## src/rtl/batt_pkg.sv

```systemverilog
// Shared types and helpers for the battery bar controller.
package batt_pkg;

    localparam int LVL_W = 4;
    localparam logic [LVL_W-1:0] LVL_MAX = 4'd8;

    typedef enum logic [1:0] {
        NORMAL    = 2'd0,
        LOW_BLINK = 2'd1,
        CHARGE    = 2'd2
    } state_t;

    // Thermometer code: level n lights the lowest n LEDs, saturating at 8.
    function automatic logic [7:0] thermometer(input logic [LVL_W-1:0] lvl);
        logic [7:0] t;
        t = '0;
        for (int i = 0; i < 8; i++) begin
            if (int'(lvl) > i) t[i] = 1'b1;
        end
        return t;
    endfunction

endpackage

```

## src/rtl/batt_level_filter.sv

```systemverilog
// Averages ADC samples per window, quantises to 0..8 and debounces the
// displayed level with a hold count.
module batt_level_filter
    import batt_pkg::*;
#(
    parameter int ADC_W    = 8,
    parameter int AVG_LOG2 = 2,
    parameter int HOLD_WIN = 3
) (
    input  logic             clk,
    input  logic             rst,
    input  logic             adc_valid,
    input  logic [ADC_W-1:0] adc_data,
    output logic [LVL_W-1:0] level,
    output logic             first_done
);

    localparam int ACC_W  = ADC_W + AVG_LOG2;
    localparam int CNT_W  = AVG_LOG2 + 1;
    localparam int HCNT_W = (HOLD_WIN > 1) ? $clog2(HOLD_WIN + 1) : 1;
    localparam logic [CNT_W-1:0] WIN_N = CNT_W'(1 << AVG_LOG2);

    logic [ACC_W-1:0]   acc;
    logic [CNT_W-1:0]   cnt;
    logic               win_done;
    logic [ADC_W-1:0]   avg;
    logic [ADC_W+3:0]   prod;
    logic [LVL_W-1:0]   raw;
    logic [LVL_W-1:0]   cand;
    logic [HCNT_W-1:0]  hold;
    logic [HCNT_W-1:0]  hold_nxt;

    // A full count is seen the cycle after the last sample of the window.
    assign win_done = (cnt == WIN_N);
    assign avg      = acc[ACC_W-1:AVG_LOG2];
    assign prod     = {4'b0000, avg} * (ADC_W+4)'(9);
    assign raw      = prod[ADC_W+3:ADC_W];

    // A new or changed candidate restarts the persistence count at 1.
    assign hold_nxt = (raw != cand || hold == '0) ? HCNT_W'(1) : hold + HCNT_W'(1);

    always_ff @(posedge clk) begin
        if (rst) begin
            acc        <= '0;
            cnt        <= '0;
            level      <= '0;
            first_done <= 1'b0;
            cand       <= '0;
            hold       <= '0;
        end else begin
            if (win_done) begin
                acc <= adc_valid ? ACC_W'(adc_data) : '0;
                cnt <= adc_valid ? CNT_W'(1) : '0;
            end else if (adc_valid) begin
                acc <= acc + ACC_W'(adc_data);
                cnt <= cnt + CNT_W'(1);
            end

            if (win_done) begin
                if (!first_done) begin
                    level      <= raw;
                    first_done <= 1'b1;
                    hold       <= '0;
                end else if (raw == level) begin
                    hold <= '0;
                end else if (int'(hold_nxt) >= HOLD_WIN) begin
                    level <= raw;
                    cand  <= raw;
                    hold  <= '0;
                end else begin
                    cand <= raw;
                    hold <= hold_nxt;
                end
            end
        end
    end

endmodule

```

## src/rtl/battery_bar_ctrl.sv

```systemverilog
// Battery LED bar sequencer: level filter, tick prescaler, mode FSM, bar driver.
// Optional shutdown request output is enabled by BATT_BAR_SHUTDOWN_EN.
module battery_bar_ctrl
    import batt_pkg::*;
#(
    parameter int ADC_W       = 8,
    parameter int AVG_LOG2    = 2,
    parameter int HOLD_WIN    = 3,
    parameter int TICK_DIV    = 50000,
    parameter int BLINK_TICKS = 8,
    parameter int LOW_LEVEL   = 2
`ifdef BATT_BAR_SHUTDOWN_EN
    ,
    parameter int SHUT_TICKS  = 64
`endif
) (
    input  logic             clk,
    input  logic             rst,
    input  logic             adc_valid,
    input  logic [ADC_W-1:0] adc_data,
    input  logic             charging,
    output logic [3:0]       level,
    output logic [7:0]       led_bar,
    output logic             low_batt
`ifdef BATT_BAR_SHUTDOWN_EN
    ,
    output logic             shutdown_req
`endif
);

    localparam int TW = (TICK_DIV > 1) ? $clog2(TICK_DIV) : 1;
    localparam int BW = (BLINK_TICKS > 1) ? $clog2(BLINK_TICKS) : 1;
    localparam logic [LVL_W-1:0] LOW_L = LVL_W'(LOW_LEVEL);

    logic             first_done;
    logic [TW-1:0]    div_cnt;
    logic             tick;
    state_t           state_q;
    state_t           state_d;
    logic [BW-1:0]    blink_cnt;
    logic             blink_off;
    logic [LVL_W-1:0] anim;
    logic [7:0]       bar_d;

    batt_level_filter #(
        .ADC_W    (ADC_W),
        .AVG_LOG2 (AVG_LOG2),
        .HOLD_WIN (HOLD_WIN)
    ) u_filter (
        .clk        (clk),
        .rst        (rst),
        .adc_valid  (adc_valid),
        .adc_data   (adc_data),
        .level      (level),
        .first_done (first_done)
    );

    assign tick = (div_cnt == TW'(TICK_DIV - 1));

    always_comb begin
        state_d = state_q;
        bar_d   = thermometer(level);
        case (state_q)
            NORMAL: begin
                if (charging)                          state_d = CHARGE;
                else if (first_done && level <= LOW_L) state_d = LOW_BLINK;
            end
            LOW_BLINK: begin
                if (charging)           state_d = CHARGE;
                else if (level > LOW_L) state_d = NORMAL;
                if (blink_off) bar_d = '0;
            end
            CHARGE: begin
                if (!charging) state_d = NORMAL;
                bar_d = thermometer(anim);
            end
            default: state_d = NORMAL;
        endcase
    end

    always_ff @(posedge clk) begin
        if (rst) begin
            state_q   <= NORMAL;
            div_cnt   <= '0;
            blink_cnt <= '0;
            blink_off <= 1'b0;
            anim      <= '0;
            led_bar   <= '0;
            low_batt  <= 1'b0;
        end else begin
            state_q  <= state_d;
            led_bar  <= bar_d;
            low_batt <= (state_q == LOW_BLINK);
            div_cnt  <= tick ? '0 : div_cnt + TW'(1);

            if (state_d == LOW_BLINK && state_q != LOW_BLINK) begin
                blink_cnt <= '0;
                blink_off <= 1'b0;
            end else if (state_q == LOW_BLINK && tick) begin
                if (int'(blink_cnt) >= BLINK_TICKS - 1) begin
                    blink_cnt <= '0;
                    blink_off <= ~blink_off;
                end else begin
                    blink_cnt <= blink_cnt + BW'(1);
                end
            end

            // Level changes during CHARGE are only picked up at the wrap.
            if (state_d == CHARGE && state_q != CHARGE) begin
                anim <= level;
            end else if (state_q == CHARGE && tick) begin
                if (anim >= LVL_MAX) anim <= (level == LVL_MAX) ? '0 : level;
                else                 anim <= anim + LVL_W'(1);
            end
        end
    end

`ifdef BATT_BAR_SHUTDOWN_EN
    localparam int SW = (SHUT_TICKS > 1) ? $clog2(SHUT_TICKS + 1) : 1;

    logic [SW-1:0] shut_cnt;
    logic          shut_cond;

    assign shut_cond = (level == '0) && !charging && first_done;

    always_ff @(posedge clk) begin
        if (rst || charging) begin
            shut_cnt     <= '0;
            shutdown_req <= 1'b0;
        end else if (!shut_cond) begin
            shut_cnt <= '0;
        end else if (tick && !shutdown_req) begin
            if (int'(shut_cnt) >= SHUT_TICKS - 1) shutdown_req <= 1'b1;
            else                                  shut_cnt     <= shut_cnt + SW'(1);
        end
    end
`endif

endmodule

```

## config.mk

```make
export PLATFORM = ihp-sg13g2
export DESIGN_NAME = battery_bar_ctrl
export DESIGN_NICKNAME = d
export VERILOG_FILES = /design/src/rtl/batt_pkg.sv /design/src/rtl/batt_level_filter.sv /design/src/rtl/battery_bar_ctrl.sv
export SDC_FILE = /design/constraint.sdc
export NUM_CORES = 1
export LEC_CHECK = 0
export BUFFER_PORTS_ARGS = -buffer_cell sg13g2_buf_2
export CELL_PAD_IN_SITES_DETAIL_PLACEMENT = 1
export CELL_PAD_IN_SITES_GLOBAL_PLACEMENT = 1
export CORE_MARGIN = 24
export CORE_UTILIZATION = 35
export CTS_CLUSTER_DIAMETER = 30
export DETAILED_ROUTE_END_ITERATION = 10
export GPL_TIMING_DRIVEN = 0
export HOLD_SLACK_MARGIN = 0.02
export PLACE_DENSITY = 0.61
export SLEW_MARGIN = 20
export SYNTH_ARGS = -nofsm -noshare
export SYNTH_HDL_FRONTEND = slang
export SYNTH_SLANG_ARGS = --single-unit
```

## constraint.sdc

```tcl
create_clock -name clk -period 1.9 [get_ports clk]
set_input_delay 0.285 -clock clk [delete_from_list [all_inputs] [get_ports clk]]
set_output_delay 0.285 -clock clk [all_outputs]
set_load 0.02 [all_outputs]
```

Word level (Yosys, flattened, before mapping). Index checks and enable logic that the tools add are counted.

Flip-flop bits (word level): 59. Output and inout port bits: 13.

Add/subtract/negate cells: 6. $mul: 1. Order comparisons: 21. Equal/unequal tests: 13. Multiplexer cells: 42. Bitwise logic cells: 2. Reductions and logical operators: 15.

Operator list (count): 4-bit by 3-bit greater-than comparator with 1-bit output (second input constant) (8); 4-bit two-way mux (7); 4-bit by 2-bit greater-than comparator with 1-bit output (second input constant) (5); 10-bit two-way mux (2); 2-bit two-way mux (9); 1-bit two-way mux (17); 16-bit by 1-bit adder with 16-bit output (second input constant) (1); 16-bit equality test (second input constant) (1); 4-bit by 1-bit greater-than comparator with 1-bit output (second input constant) (4); 8-bit two-way mux (2); 8-bit case mux with 2 select lines (1); 8-bit by 4-bit multiplier with 12-bit output (second input constant) (1); 10-bit by 8-bit adder with 10-bit output (1); 3-bit two-way mux (3); 3-bit by 1-bit adder with 3-bit output (second input constant) (2); 2-bit != test (second input constant) (3); 2-bit case mux with 3 select lines (1); 3-bit AND reduction (2); 1-bit logical AND (5); 4-bit by 1-bit adder with 4-bit output (second input constant) (1); 2-bit by 1-bit equality test with 1-bit output (second input constant) (2); 2-bit equality test (second input constant) (2); 4-bit equality test (1); 4-bit equality test (second input constant) (1); 14 further kinds (18).

Longest topological paths before layout. Gate-level depths: netlist of run 1.

Depth after elaboration: 8. Mapped depth: 11. Depth with buffers taken out: 8.

Modules after synthesis. A second synthesis of run 1 with hierarchy kept.

Cell total of the unflattened synthesis: 473. Area, all modules: 6912.3 um^2.

By module, submodules not included: batt_level_filter (times used 1, cells an instance 264, area each 3517.8 um^2); battery_bar_ctrl (times used 1, cells an instance 209, area each 3394.4 um^2).

Least setup slack after synthesis of run 1. Ideal clock, no wire load.

Path type: register -> register. Start: register u_filter.acc[5]. End: register u_filter.level[0]. Setup time: 0.122 ns. Data arrival time: 1.435 ns. Slack: 0.343 ns. Stages on the path, launching flop included: 12. Path buffers: 3. Period minus slack after synthesis: 1.557 ns. Path through: dfrbpq_1 > buf_16 > a22oi_1 > or2_1 > a221oi_1 > buf_4 > and2_2 > a221oi_1 > or3_1 > a22oi_1 > buf_4 > mux2_1.

Word-level cells in the longest chain between the ends: 7.

RTL lines: from (decl) (line batt_level_filter.sv:23) `logic [ACC_W-1:0] acc;`; from (signal assigned) (line batt_level_filter.sv:52) `acc <= adc_valid ? ACC_W'(adc_data) : '0;`; from (signal assigned) (line batt_level_filter.sv:55) `acc <= acc + ACC_W'(adc_data);`; 8-bit by 4-bit multiplier with 12-bit output * (line batt_level_filter.sv:36) `assign prod = {4'b0000, avg} * (ADC_W+4)'(9);`; 4-bit != test (line batt_level_filter.sv:40) `assign hold_nxt = (raw != cand || hold == '0) ? HCNT_W'(1) : hold + HCNT_W'(1);`; 1-bit logical OR (line batt_level_filter.sv:40); 2-bit two-way mux (line batt_level_filter.sv:40); 2-bit greater-or-equal comparator (line batt_level_filter.sv:66) `end else if (int'(hold_nxt) >= HOLD_WIN) begin`; 2-bit != test (no source line); 3-bit AND reduction (no source line); to (signal assigned) (line batt_level_filter.sv:61) `level <= raw;`; to (signal assigned) (line batt_level_filter.sv:67) `level <= raw;`; to (decl) (line batt_level_filter.sv:14) `output logic [LVL_W-1:0] level,`.

Every way passes the cells marked *; elsewhere a longest branch is shown, timed or not. The select of a mux whose other input is x is not followed. A chain may end at the register's enable or synchronous reset.

Worst setup path after layout of run 1.
Start: register u_filter.acc[5]. End: register u_filter.level[3].

Same word-level chain as after synthesis.

==> summary.txt, run 1 <==
STA
  • Final hold vios: 0
  • Number of max-fanout violations in the final report: 1
  • Worst-case headroom to the max-slew limit: between 80% and 90%
  • Number of failing setup endpoints in the final timing report: 0
  • Layout Skew: 0.0186 ns
  • Worst Tran Pin Value: around 0.31 ns
  • Fmax: about 550 MHz
  • Final setup slack of the worst path: 0.0723 ns
  • Max-slew violations: 0
  • Minimum clock period: 1.83 ns
  • Period utilization: slightly below 100%

Logic synthesis
  • Synth Flop Type: sg13g2_dfrbpq_1
  • Post-synth top cells: sg13g2_dfrbpq_1, sg13g2_nor2_1, sg13g2_a21oi_1, sg13g2_o21ai_1, sg13g2_nand2_1
  • Area share of the largest cell type after synthesis: a little over two fifths
  • Largest cells by area after synthesis: sg13g2_dfrbpq_1, sg13g2_nor2_1, sg13g2_a21oi_1
  • Cell type with the largest total area after synthesis: sg13g2_dfrbpq_1
  • Post-synthesis cell type count: 33
  • Gate count of the mapped netlist: around 450
  • Library cell with the highest instance count after synthesis: sg13g2_dfrbpq_1
  • Mean instance size in the synthesized netlist: about 15 um^2
  • Seq cells post-synth: just under 60
  • Share of synthesized area occupied by flip-flops and latches: between 40% and 50%
  • Warnings, synthesis: 1
  • Summed instance area of the synthesized netlist: approximately 6800 um^2

Place
  • Routability-driven placement congestion ratio: 0.453
  • Post-placement worst setup slack: -0.120 ns
  • Number of input and output port buffers inserted: 19
  • Cell count after placement: 542
  • Half-perimeter wire length of the detailed placement result: roughly 10 mm

Detailed routing
  • Number of detailed-routing iterations run before antenna repair: 6
  • Average vias per placed instance: 5.67
  • DR vias: 3215
  • Mean routed wirelength per cell: approximately 23 um
  • Number of violations reported at the end of detailed-routing iteration 0: between 100 and 150
  • Post-route ant nets: 0
  • Total DRC errors in the routed layout: 0
  • Total wire length: between 10 and 15 mm

Critical path
  • Crit Reg-Reg Endpoint: u_filter.level[3]
  • Buffer and inverter count on the worst path: 5
  • Delay of the slowest critical-path stage: 0.20 ns
  • Worst Path Required: 2.08 ns
  • Worst R2R Path Depth: 13
  • Maximum fanout encountered on the critical timing path: 8
  • Register-to-register path setup slack: ~0.072 ns
  • Reg-to-Reg Start: u_filter.acc[5]
  • Signal arrival time at the worst endpoint: 2.01 ns
  • Cell with the biggest individual delay on the critical path: sg13g2_dfrbpq_2
  • Worst path top cell family by delay: buffers and inverters
  • Startpoint kind of the worst setup timing path: flop
  • Class of the most critical setup path: reg -> reg
  • Setup crit end kind: flop
  • Chain of cells forming the critical path: buf_16 > buf_8 > a22oi_1 > or2_1 > a221oi_1 > buf_4 > and2_2 > a221oi_1 > or3_1 > buf_1 > a22oi_1 > buf_4 > mux2_1

Global route
  • Global routing's busiest layer: Metal2
  • Largest net degree at the start of global routing: 17
  • Metal4 Usage GRT: 0%
  • Number of global-route vias before repair: between 3000 and 4000
  • Antenna violations before repair: 0
  • Wire length of the first global-routing pass: between 20 and 25 mm
  • GR Overflow Total: 0
  • GR Util Metal2: between 10 and 15%
  • Global-route usage over all layers: between 5 and 6%
  • GRT Metal3 Usage: about 8.7%

CTS
  • Number of buffers added by the clock tree synthesis step: 17
  • Clock-pin slew of the registers on the worst-case setup and hold paths: 0.03 ns
  • Sink Count: 59
  • Max clock buf depth: 2
  • Number of H-tree levels: 4
  • TritonCTS clock tree: done
  • Root buffer selected by CTS: sg13g2_buf_8
  • Worst skew pair latency: approximately 0.30 ns

Floorplanning
  • Top-level port count: 25
  • Initial standard-cell utilization of the core: about 36%
  • CORE AREA: 18900 um^2
  • Total number of tap cells: 0
  • Floorplan row count: 36
  • Die extent in y: approximately 190 um
  • X dimension of the die: around 190 um
  • Floorplan die area: 35100 um^2

Status
  • Outcome: finished, violations left
  • Violations in the final reports: fanout limit

Hold path
  • Cell depth of the worst hold path: 2
  • Path class of the lowest-slack min-delay path: in -> reg
  • End point of the worst hold path: state_q[0]
  • Hold path startpoint: charging

Power
  • Max VDD drop: roughly 0.0041 V
  • Power density over cell area: roughly 450 nW/um^2
  • Pleak: between 600 and 700 nW

Final layout
  • Synth-to-Final Area Change: 23.1%
  • Post-layout instance count excluding filler cells: between 500 and 600
  • Fraction of final layout cells sized beyond drive strength 1: between 10% and 20%
  • Layout filler cell count: about 1300
  • Final Net Count: about 580
  • Count of antenna diodes in the layout: 0

Run
  • Max-cap violations: 0
-- state kept, by name, summed over array words and instances, names as in the netlist --
register             flops
u_filter.cnt             3
u_filter.cand            4
blink_off                1
blink_cnt                3
state_q                  2
u_filter.level           4
u_filter.hold            2
u_filter.acc            10
low_batt                 1
anim                     4
div_cnt                 16
led_bar                  8
u_filter.first_done      1
-- logic make-up after synthesis --
family	Yosys count	share of synthesized area (%)
other	1	0.107
AO/OA/AOI/OAI	97	14.3
AND/OR/NAND/NOR	199	25.6
flip-flops	59	42.6
multiplexers	6	1.60
XOR/XNOR	32	6.85
buffers and inverters	53	8.99
-- what timing repair did --
| item | 4_1_cts | 5_1_grt |
|---|---|---|
| pin swaps | 0 | 7 |
| hold buffers | 0 | 0 |
| endpoints found under the hold margin | 0 | 0 |
| resized for setup | 3 | 9 |
| setup buffers | 0 | 3 |
| setup endpoints to repair | 9 | 10 |
-- report_power, final --
part           internal (W)  total [W]  switching, W
logic              0.000125   0.000278      0.000153
clock network       0.00127    0.00176      0.000496
registers           0.00172    0.00174     0.0000167
total               0.00312    0.00378      0.000666
-- cell type report --
type                            instances  area (um^2)  share of cell area, %
Buffer                                 38          528                   6.32
Clock buffer                           17          749                   8.97
Clock inverter                          5         27.2                  0.326
Inverter                               15         81.6                  0.977
Multi-Input combinational cell        334         3280                   39.2
Sequential cell                        59         2890                   34.6
Tie cell                               59          428                   5.13
Timing Repair Buffer                   40          368                   4.41
-- worst max path at each step --
stage / startpoint / end / slack [ns] / depth (start not counted)
2_1_floorplan: u_filter.acc[5] / u_filter.level[0] / 0.34 / 11
3_3_place_gp: u_filter.acc[5] / u_filter.level[2] / 0.19 / 11
3_5_place_dp: u_filter.acc[5] / u_filter.cand[2] / -0.12 / 13
4_1_cts: u_filter.acc[5] / u_filter.cand[2] / 0.008 / 13
5_1_grt: u_filter.acc[5] / u_filter.level[3] / -0.02 / 13
6_report: u_filter.acc[5] / u_filter.level[3] / 0.07 / 13
-- routing by layer --
metal	routed length [um]	vias up
Metal1	-	1734
Metal2	7290	1445
Metal3	5870	32
Metal4	93	4
Metal5	11	-
-- cells in the final DEF (no fill, tap or decap), drive strengths merged --
cell type and n:
xor2 10, nand2 34, mux2 6, nand3b 5, and4 2, or2 13, nand2b 12, nor2b 15
xnor2 22, a21oi 38, buf 95, a22oi 9, inv 20, and2 13, tiehi 59, o21ai 35
a221oi 9, dfrbpq 59, a21o 6, nor3 11, nor4 9, nand3 19, nor2 57, or4 1
or3 2, and3 6
-- worst reg2reg max path: stages (launching register included) --
cell and delay (ns):
sg13g2_dfrbpq_2 0.20, sg13g2_buf_16 0.08, sg13g2_buf_8 0.07, sg13g2_a22oi_1 0.09, sg13g2_or2_1 0.14, sg13g2_a221oi_1 0.17, sg13g2_buf_4 0.15, sg13g2_and2_2 0.13
sg13g2_a221oi_1 0.08, sg13g2_or3_1 0.17, sg13g2_buf_1 0.08, sg13g2_a22oi_1 0.08, sg13g2_buf_4 0.13, sg13g2_mux2_1 0.16
-- per-stage QoR --
stage / instance area [um^2] / total power, W / utilization (%) / TNS (ns) / hold slack [ns]
global route: 8350 / 0.00392 / 44.1 / -0.0160 / 0.169
detailed placement: 7510 / 0.00202 / 39.6 / -0.684 / 0.301
finish: 8350 / 0.00378 / 44.1 / 0 / 0.152
CTS: 8290 / 0.00381 / 43.8 / 0 / 0.141
floorplan: 7200 / 0.00195 / - / 0 / 0.279
global placement: 7380 / 0.00200 / 38.9 / 0 / 0.289
Power figures use the tool's default switching activity.
==> run 2, diff against run 1 <==
--- a/config.mk
+++ b/config.mk
@@ -7,15 +7,16 @@
 export LEC_CHECK = 0
 export BUFFER_PORTS_ARGS = -buffer_cell sg13g2_buf_2
 export CELL_PAD_IN_SITES_DETAIL_PLACEMENT = 1
-export CELL_PAD_IN_SITES_GLOBAL_PLACEMENT = 1
+export CELL_PAD_IN_SITES_GLOBAL_PLACEMENT = 2
 export CORE_MARGIN = 24
 export CORE_UTILIZATION = 35
 export CTS_CLUSTER_DIAMETER = 30
 export DETAILED_ROUTE_END_ITERATION = 10
 export GPL_TIMING_DRIVEN = 0
 export HOLD_SLACK_MARGIN = 0.02
-export PLACE_DENSITY = 0.61
+export PLACE_DENSITY = 0.71
 export SLEW_MARGIN = 20
 export SYNTH_ARGS = -nofsm -noshare
 export SYNTH_HDL_FRONTEND = slang
 export SYNTH_SLANG_ARGS = --single-unit
+export TNS_END_PERCENT = 1
==> summary.txt, run 2 (synthesized netlist as in run 1, its figures left out) <==
Final layout
  • Finished layout cell area: roughly 8300 um^2
  • Final design utilization: a little over two fifths
  • Count of antenna diodes in the layout: 0
  • Leading cell types in the layout, fill and taps excluded: sg13g2_tiehi, sg13g2_dfrbpq_1, sg13g2_nor2_1, sg13g2_a21oi_1, sg13g2_buf_1
  • Final Net Count: slightly below 600
  • Synth-to-Final Area Change: 22.7%
  • Most flop-heavy register: div_cnt
  • Top Registers: div_cnt x16, u_filter.acc x10, led_bar x8
  • Max FFs per register: 16
  • Most common cell after layout, fill and taps aside: sg13g2_tiehi
  • Fraction of final layout cells sized beyond drive strength 1: between 10% and 20%
  • Post-layout instance count excluding filler cells: ~570

Detailed routing
  • Number of detailed-routing iterations run before antenna repair: 4
  • Average vias per placed instance: about 5.7
  • Mean routed wirelength per cell: 23.5 um
  • Post-route ant nets: 0
  • Total wire length: approximately 13 mm
  • DR vias: ~3200
  • Number of violations reported at the end of detailed-routing iteration 0: 151
  • Total DRC errors in the routed layout: 0

Critical path
  • Signal arrival time at the worst endpoint: around 2.0 ns
  • Worst path top cell family by delay: buffers and inverters
  • Setup crit end kind: flop
  • Cell with the biggest individual delay on the critical path: sg13g2_dfrbpq_1
  • Delay of the slowest critical-path stage: 0.19 ns
  • Buffer and inverter count on the worst path: 5
  • Maximum fanout encountered on the critical timing path: 8
  • Class of the most critical setup path: reg -> reg
  • Worst Path Required: roughly 2.1 ns
  • Chain of cells forming the critical path: buf_8 > buf_2 > nand2_1 > and2_1 > a221oi_1 > buf_4 > and2_2 > a221oi_1 > or3_1 > buf_1 > a22oi_1 > buf_4 > mux2_1
  • Startpoint kind of the worst setup timing path: flop

Status
  • Violations in the final reports: fanout limit
  • Outcome: finished, violations left

Global route
  • Largest net degree at the start of global routing: 17
  • Global-route usage over all layers: about 5.3%
  • GR Overflow Total: 0
  • Antenna violations before repair: 0
  • Wire length of the first global-routing pass: about 22 mm
  • Number of global-route vias before repair: about 3500

CTS
  • Max clock buf depth: 2
  • Worst skew pair latency: around 0.29 ns
  • Clock-pin slew of the registers on the worst-case setup and hold paths: roughly 0.030 ns
  • TritonCTS clock tree: done
  • Number of H-tree levels: 4
  • Hold bufs inserted after CTS: 0
  • Sink Count: between 50 and 60
  • Number of buffers added by the clock tree synthesis step: 17
  • Root buffer selected by CTS: sg13g2_buf_8

Power
  • Pleak: about 660 nW
  • Max VDD drop: between 0.005 and 0.006 V
  • Power density over cell area: 454 nW/um^2

STA
  • Worst Tran Pin Value: about 0.32 ns
  • Final hold vios: 0
  • RSZ-0062 raised after global routing: no
  • Number of failing setup endpoints in the final timing report: 0
  • Total Neg Setup Slack: 0 ns
  • Fmax: ~560 MHz
  • Final setup slack of the worst path: approximately 0.12 ns
  • Period utilization: about 94%
  • Layout Skew: ~0.0059 ns
  • Worst-case headroom to the max-slew limit: between 80% and 90%
  • Max-slew violations: 0
  • Number of max-fanout violations in the final report: 1
  • Minimum clock period: about 1.8 ns

Place
  • Cell count after placement: 542
  • Half-perimeter wire length of the detailed placement result: ~10 mm
  • Number of input and output port buffers inserted: 19
  • Routability-driven placement congestion ratio: around 0.45
  • Post-placement worst setup slack: -0.134 ns
  • Total cell area at the placement stage: approximately 7500 um^2

Floorplanning
  • CORE AREA: around 19000 um^2
  • Floorplan row count: 36
  • X dimension of the die: between 150 and 200 um
  • Initial standard-cell utilization of the core: around 36%
  • Die extent in y: 187 um
  • Floorplan die area: approximately 35000 um^2
  • Total number of tap cells: 0
  • Top-level port count: 25

Run
  • Max-cap violations: 0

Hold path
  • Path class of the lowest-slack min-delay path: in -> reg
## run 2: cell count changes in the layout (fill, tap and decap cells not counted), sizes merged
cell and delta:
buf +2
## run 2: repair_timing
action / in CTS / in global routing
pin swaps: 3 / 6
endpoints found under the setup margin: 9 / 9
gates resized for setup: 3 / 13
setup buffers: 4 / 3
## run 2: per-layer routing
layer	up-vias	wire [um]	global-route usage [%]
Metal5	-	0	0
Metal4	0	73	0.0374
Metal3	18	6020	8.82
Metal2	1480	7300	12.9
Metal1	1740	-	-
## run 2: metrics by stage
| step | power [W] | hold slack, ns |
|---|---|---|
| 6_report | 0.00378 | 0.161 |
| 5_1_grt | 0.00390 | 0.160 |
| 4_1_cts | 0.00381 | 0.149 |
| 3_5_place_dp | 0.00202 | 0.297 |
| 3_3_place_gp | 0.00200 | 0.288 |
| 2_1_floorplan | 0.00195 | 0.279 |
## run 2: final cells by class
type	count	area, um^2
fillers	1349	10600
multi-input cells	334	3300
flip-flops and latches	59	2890
clock buffers	17	749
plain buffers	36	437
tie cells	59	428
repair buffers	44	406
inverters	15	81.6
clock inverters	5	27.2
## run 2: worst paths after layout
path / start / endpoint / slack (ns) / cells past startpoint
setup / recovery: u_filter.acc[7] / u_filter.level[2] / 0.12 / 13
setup reg to reg: u_filter.acc[7] / u_filter.level[2] / 0.12 / 13
hold / removal: charging / state_q[0] / 0.16 / 2
hold reg to reg: u_filter.cand[1] / u_filter.cand[1] / 0.31 / 2
## run 2: power breakdown
part	switching (W)	internal [W]
combinational	0.000153	0.000116
clock	0.000499	0.00126
sequential	0.0000167	0.00172
==> run 3, diff against run 2 <==
--- a/config.mk
+++ b/config.mk
@@ -5,6 +5,7 @@
 export SDC_FILE = /design/constraint.sdc
 export NUM_CORES = 1
 export LEC_CHECK = 0
+export ABC_AREA = 1
 export BUFFER_PORTS_ARGS = -buffer_cell sg13g2_buf_2
 export CELL_PAD_IN_SITES_DETAIL_PLACEMENT = 1
 export CELL_PAD_IN_SITES_GLOBAL_PLACEMENT = 2
@@ -14,7 +15,7 @@
 export DETAILED_ROUTE_END_ITERATION = 10
 export GPL_TIMING_DRIVEN = 0
 export HOLD_SLACK_MARGIN = 0.02
-export PLACE_DENSITY = 0.71
+export PLACE_DENSITY = 0.73
 export SLEW_MARGIN = 20
 export SYNTH_ARGS = -nofsm -noshare
 export SYNTH_HDL_FRONTEND = slang
==> summary.txt, run 3 <==
Status
  • Outcome: finished, violations left
  • Violations in the final reports: fanout limit

STA
  • Worst-case headroom to the max-slew limit: between 80% and 90%
  • Period utilization: 92.6%
  • Layout Skew: between 0.009 and 0.01 ns
  • Final hold vios: 0
  • Minimum clock period: 1.76 ns
  • Number of failing setup endpoints in the final timing report: 0
  • Number of max-fanout violations in the final report: 1
  • Worst Tran Pin Value: around 0.35 ns
  • Fmax: 568 MHz
  • Max-slew violations: 0
  • RSZ-0062 raised after global routing: yes

Logic synthesis
  • Area share of the largest cell type after synthesis: 47.7%
  • Gate count of the mapped netlist: 428
  • Library cell with the highest instance count after synthesis: sg13g2_nand2_1
  • Warnings, synthesis: 1
  • Cell type with the largest total area after synthesis: sg13g2_dfrbpq_1
  • Seq cells post-synth: just under 60
  • Post-synth top cells: sg13g2_nand2_1, sg13g2_dfrbpq_1, sg13g2_inv_1, sg13g2_nor2_1, sg13g2_a21oi_1
  • Share of synthesized area occupied by flip-flops and latches: approximately 48%
  • Synth Flop Type: sg13g2_dfrbpq_1
  • Mean instance size in the synthesized netlist: 14.2 um^2
  • Post-synthesis cell type count: 29
  • Summed instance area of the synthesized netlist: 6060 um^2
  • Largest cells by area after synthesis: sg13g2_dfrbpq_1, sg13g2_nand2_1, sg13g2_a21oi_1

CTS
  • Root buffer selected by CTS: sg13g2_buf_4
  • Hold bufs inserted after CTS: 0
  • Sink Count: slightly below 60
  • Number of buffers added by the clock tree synthesis step: 17
  • Number of H-tree levels: 4
  • Worst skew pair latency: between 0.3 and 0.4 ns
  • Clock-pin slew of the registers on the worst-case setup and hold paths: about 0.03 ns
  • TritonCTS clock tree: done
  • Max clock buf depth: 2

Detailed routing
  • Post-route ant nets: 0
  • Average vias per placed instance: roughly 5.2
  • Number of detailed-routing iterations run before antenna repair: 4
  • Mean routed wirelength per cell: 20.7 um
  • Total DRC errors in the routed layout: 0
  • Total wire length: approximately 11 mm
  • Number of violations reported at the end of detailed-routing iteration 0: 79
  • DR vias: approximately 2900

Global route
  • Number of global-route vias before repair: 3162
  • Wire length of the first global-routing pass: 18.9 mm
  • GR Overflow Total: 0
  • Antenna violations before repair: 0
  • Global-route usage over all layers: under 10%
  • Largest net degree at the start of global routing: 17

Critical path
  • Worst R2R Path Depth: 21
  • Class of the most critical setup path: reg -> reg
  • Reg-to-Reg Start: u_filter.acc[7]
  • Startpoint kind of the worst setup timing path: flop
  • Register-to-register path setup slack: 0.14 ns
  • Setup crit end kind: flop
  • Crit Reg-Reg Endpoint: u_filter.level[1]
  • Worst Path Required: 2.11 ns
  • Signal arrival time at the worst endpoint: between 1.5 and 2 ns
  • Maximum fanout encountered on the critical timing path: 8

Floorplanning
  • Floorplan row count: 34
  • Initial standard-cell utilization of the core: 35.8%
  • CORE AREA: ~17000 um^2
  • Top-level port count: 25
  • Total number of tap cells: 0
  • X dimension of the die: between 150 and 200 um
  • Die extent in y: around 180 um
  • Floorplan die area: approximately 32000 um^2

Power
  • Max VDD drop: about 0.0034 V
  • Pleak: around 580 nW
  • Power density over cell area: a little over 400 nW/um^2
  • Total power: between 0.003 and 0.004 W

Final layout
  • Final Net Count: 558
  • Synth-to-Final Area Change: 20.1%
  • Max FFs per register: 16
  • Count of antenna diodes in the layout: 0
  • Leading cell types in the layout, fill and taps excluded: sg13g2_nand2_1, sg13g2_tiehi, sg13g2_inv_1, sg13g2_dfrbpq_1, sg13g2_nor2_1
  • Top Registers: div_cnt x16, u_filter.acc x10, led_bar x8
  • Most common cell after layout, fill and taps aside: sg13g2_nand2_1
  • Fraction of final layout cells sized beyond drive strength 1: between 10 and 15%
  • Final design utilization: between 40% and 50%
  • Most flop-heavy register: div_cnt

Hold path
  • Hold path startpoint: charging
  • Cell depth of the worst hold path: 3
  • Path class of the lowest-slack min-delay path: in -> reg
  • End point of the worst hold path: state_q[1]

Run
  • Max-cap violations: 0

Place
  • Number of input and output port buffers inserted: 23
  • Half-perimeter wire length of the detailed placement result: roughly 8.9 mm
  • Routability-driven placement congestion ratio: about 0.46
## run 3: layout make-up
type                            instances  area [um^2]
Fill cell                            1266         9630
Sequential cell                        59         2890
Multi-Input combinational cell        304         2730
Tie cell                               59          428
Clock buffer                           17          392
Timing Repair Buffer                   41          367
Inverter                               55          303
Buffer                                  9          136
Clock inverter                          5         27.2
## run 3: cell families after synthesis
kind of cell / after synthesis / synth area share, %
buf+inv: 64 / 7.25
simple gates: 210 / 28.9
other cells: 1 / 0.120
compound gates: 77 / 12.0
xor+xnor: 17 / 4.07
flops: 59 / 47.7
## run 3: worst max-delay path, cell delays in order, from the launching register on
cell and delay (ns):
sg13g2_dfrbpq_2 0.20, sg13g2_buf_16 0.08, sg13g2_buf_8 0.08, sg13g2_nand2_2 0.03
sg13g2_nand2_1 0.05, sg13g2_inv_1 0.05, sg13g2_nand2_2 0.06, sg13g2_nand2_2 0.04
sg13g2_nand2_2 0.06, sg13g2_nand2_1 0.07, sg13g2_nand2_1 0.12, sg13g2_nand2_2 0.07
sg13g2_nand2b_1 0.06, sg13g2_nand2_1 0.04, sg13g2_nand3_1 0.11, sg13g2_nor3_2 0.14
sg13g2_nand2_2 0.10, sg13g2_nand2_2 0.05, sg13g2_nand2_2 0.07, sg13g2_nand2_1 0.05
sg13g2_nand2_1 0.05, sg13g2_nor2b_1 0.06
## run 3: how the worst max path moves through the flow
stage / startpoint / end / slack (ns) / cells past startpoint
after floorplan: u_filter.acc[7] / u_filter.level[0] / 0.37 / 18
after global placement: u_filter.acc[7] / u_filter.level[0] / 0.14 / 16
after detailed placement: u_filter.acc[7] / u_filter.level[1] / -0.14 / 20
after CTS: u_filter.acc[7] / u_filter.level[1] / 0.04 / 21
after global routing: u_filter.acc[7] / u_filter.level[2] / -0.04 / 21
final: u_filter.acc[7] / u_filter.level[1] / 0.14 / 21
## run 3: per-stage QoR
stage	TNS (ns)	instance area (um^2)	instances	setup slack, ns	hold slack (ns)
detailed placement	-0.541	6750	518	-0.143	0.276
CTS	0	7220	545	0.0366	0.0994
global placement	0	6690	509	0.137	0.255
finish	0	7270	549	0.140	0.117
floorplan	0	6480	486	0.373	0.246
global route	-0.0983	7270	549	-0.0352	0.0906
## run 3: routing by layer
layer / GRT usage [%] / vias to the layer above / routed length [um]
Metal1: - / 1603 / -
Metal2: 13.4 / 1264 / 6460
Metal3: 7.96 / 13 / 4870
Metal4: 0 / 0 / 46
Metal5: 0 / - / 0
## run 3: report_power, final
part           switching [W]  total (W)  internal [W]
clock               0.000378    0.00102      0.000641
sequential         0.0000270    0.00176       0.00173
combinational       0.000144   0.000242     0.0000977
total               0.000549    0.00302       0.00247
## run 3: what timing repair did
| item | CTS | global route |
|---|---|---|
| resized for setup | 1 | 6 |
| setup endpoints to repair | 9 | 7 |
| setup buffers | 5 | 4 |
| hold endpoints to repair | 0 | 0 |
| pin swaps | 3 | 6 |
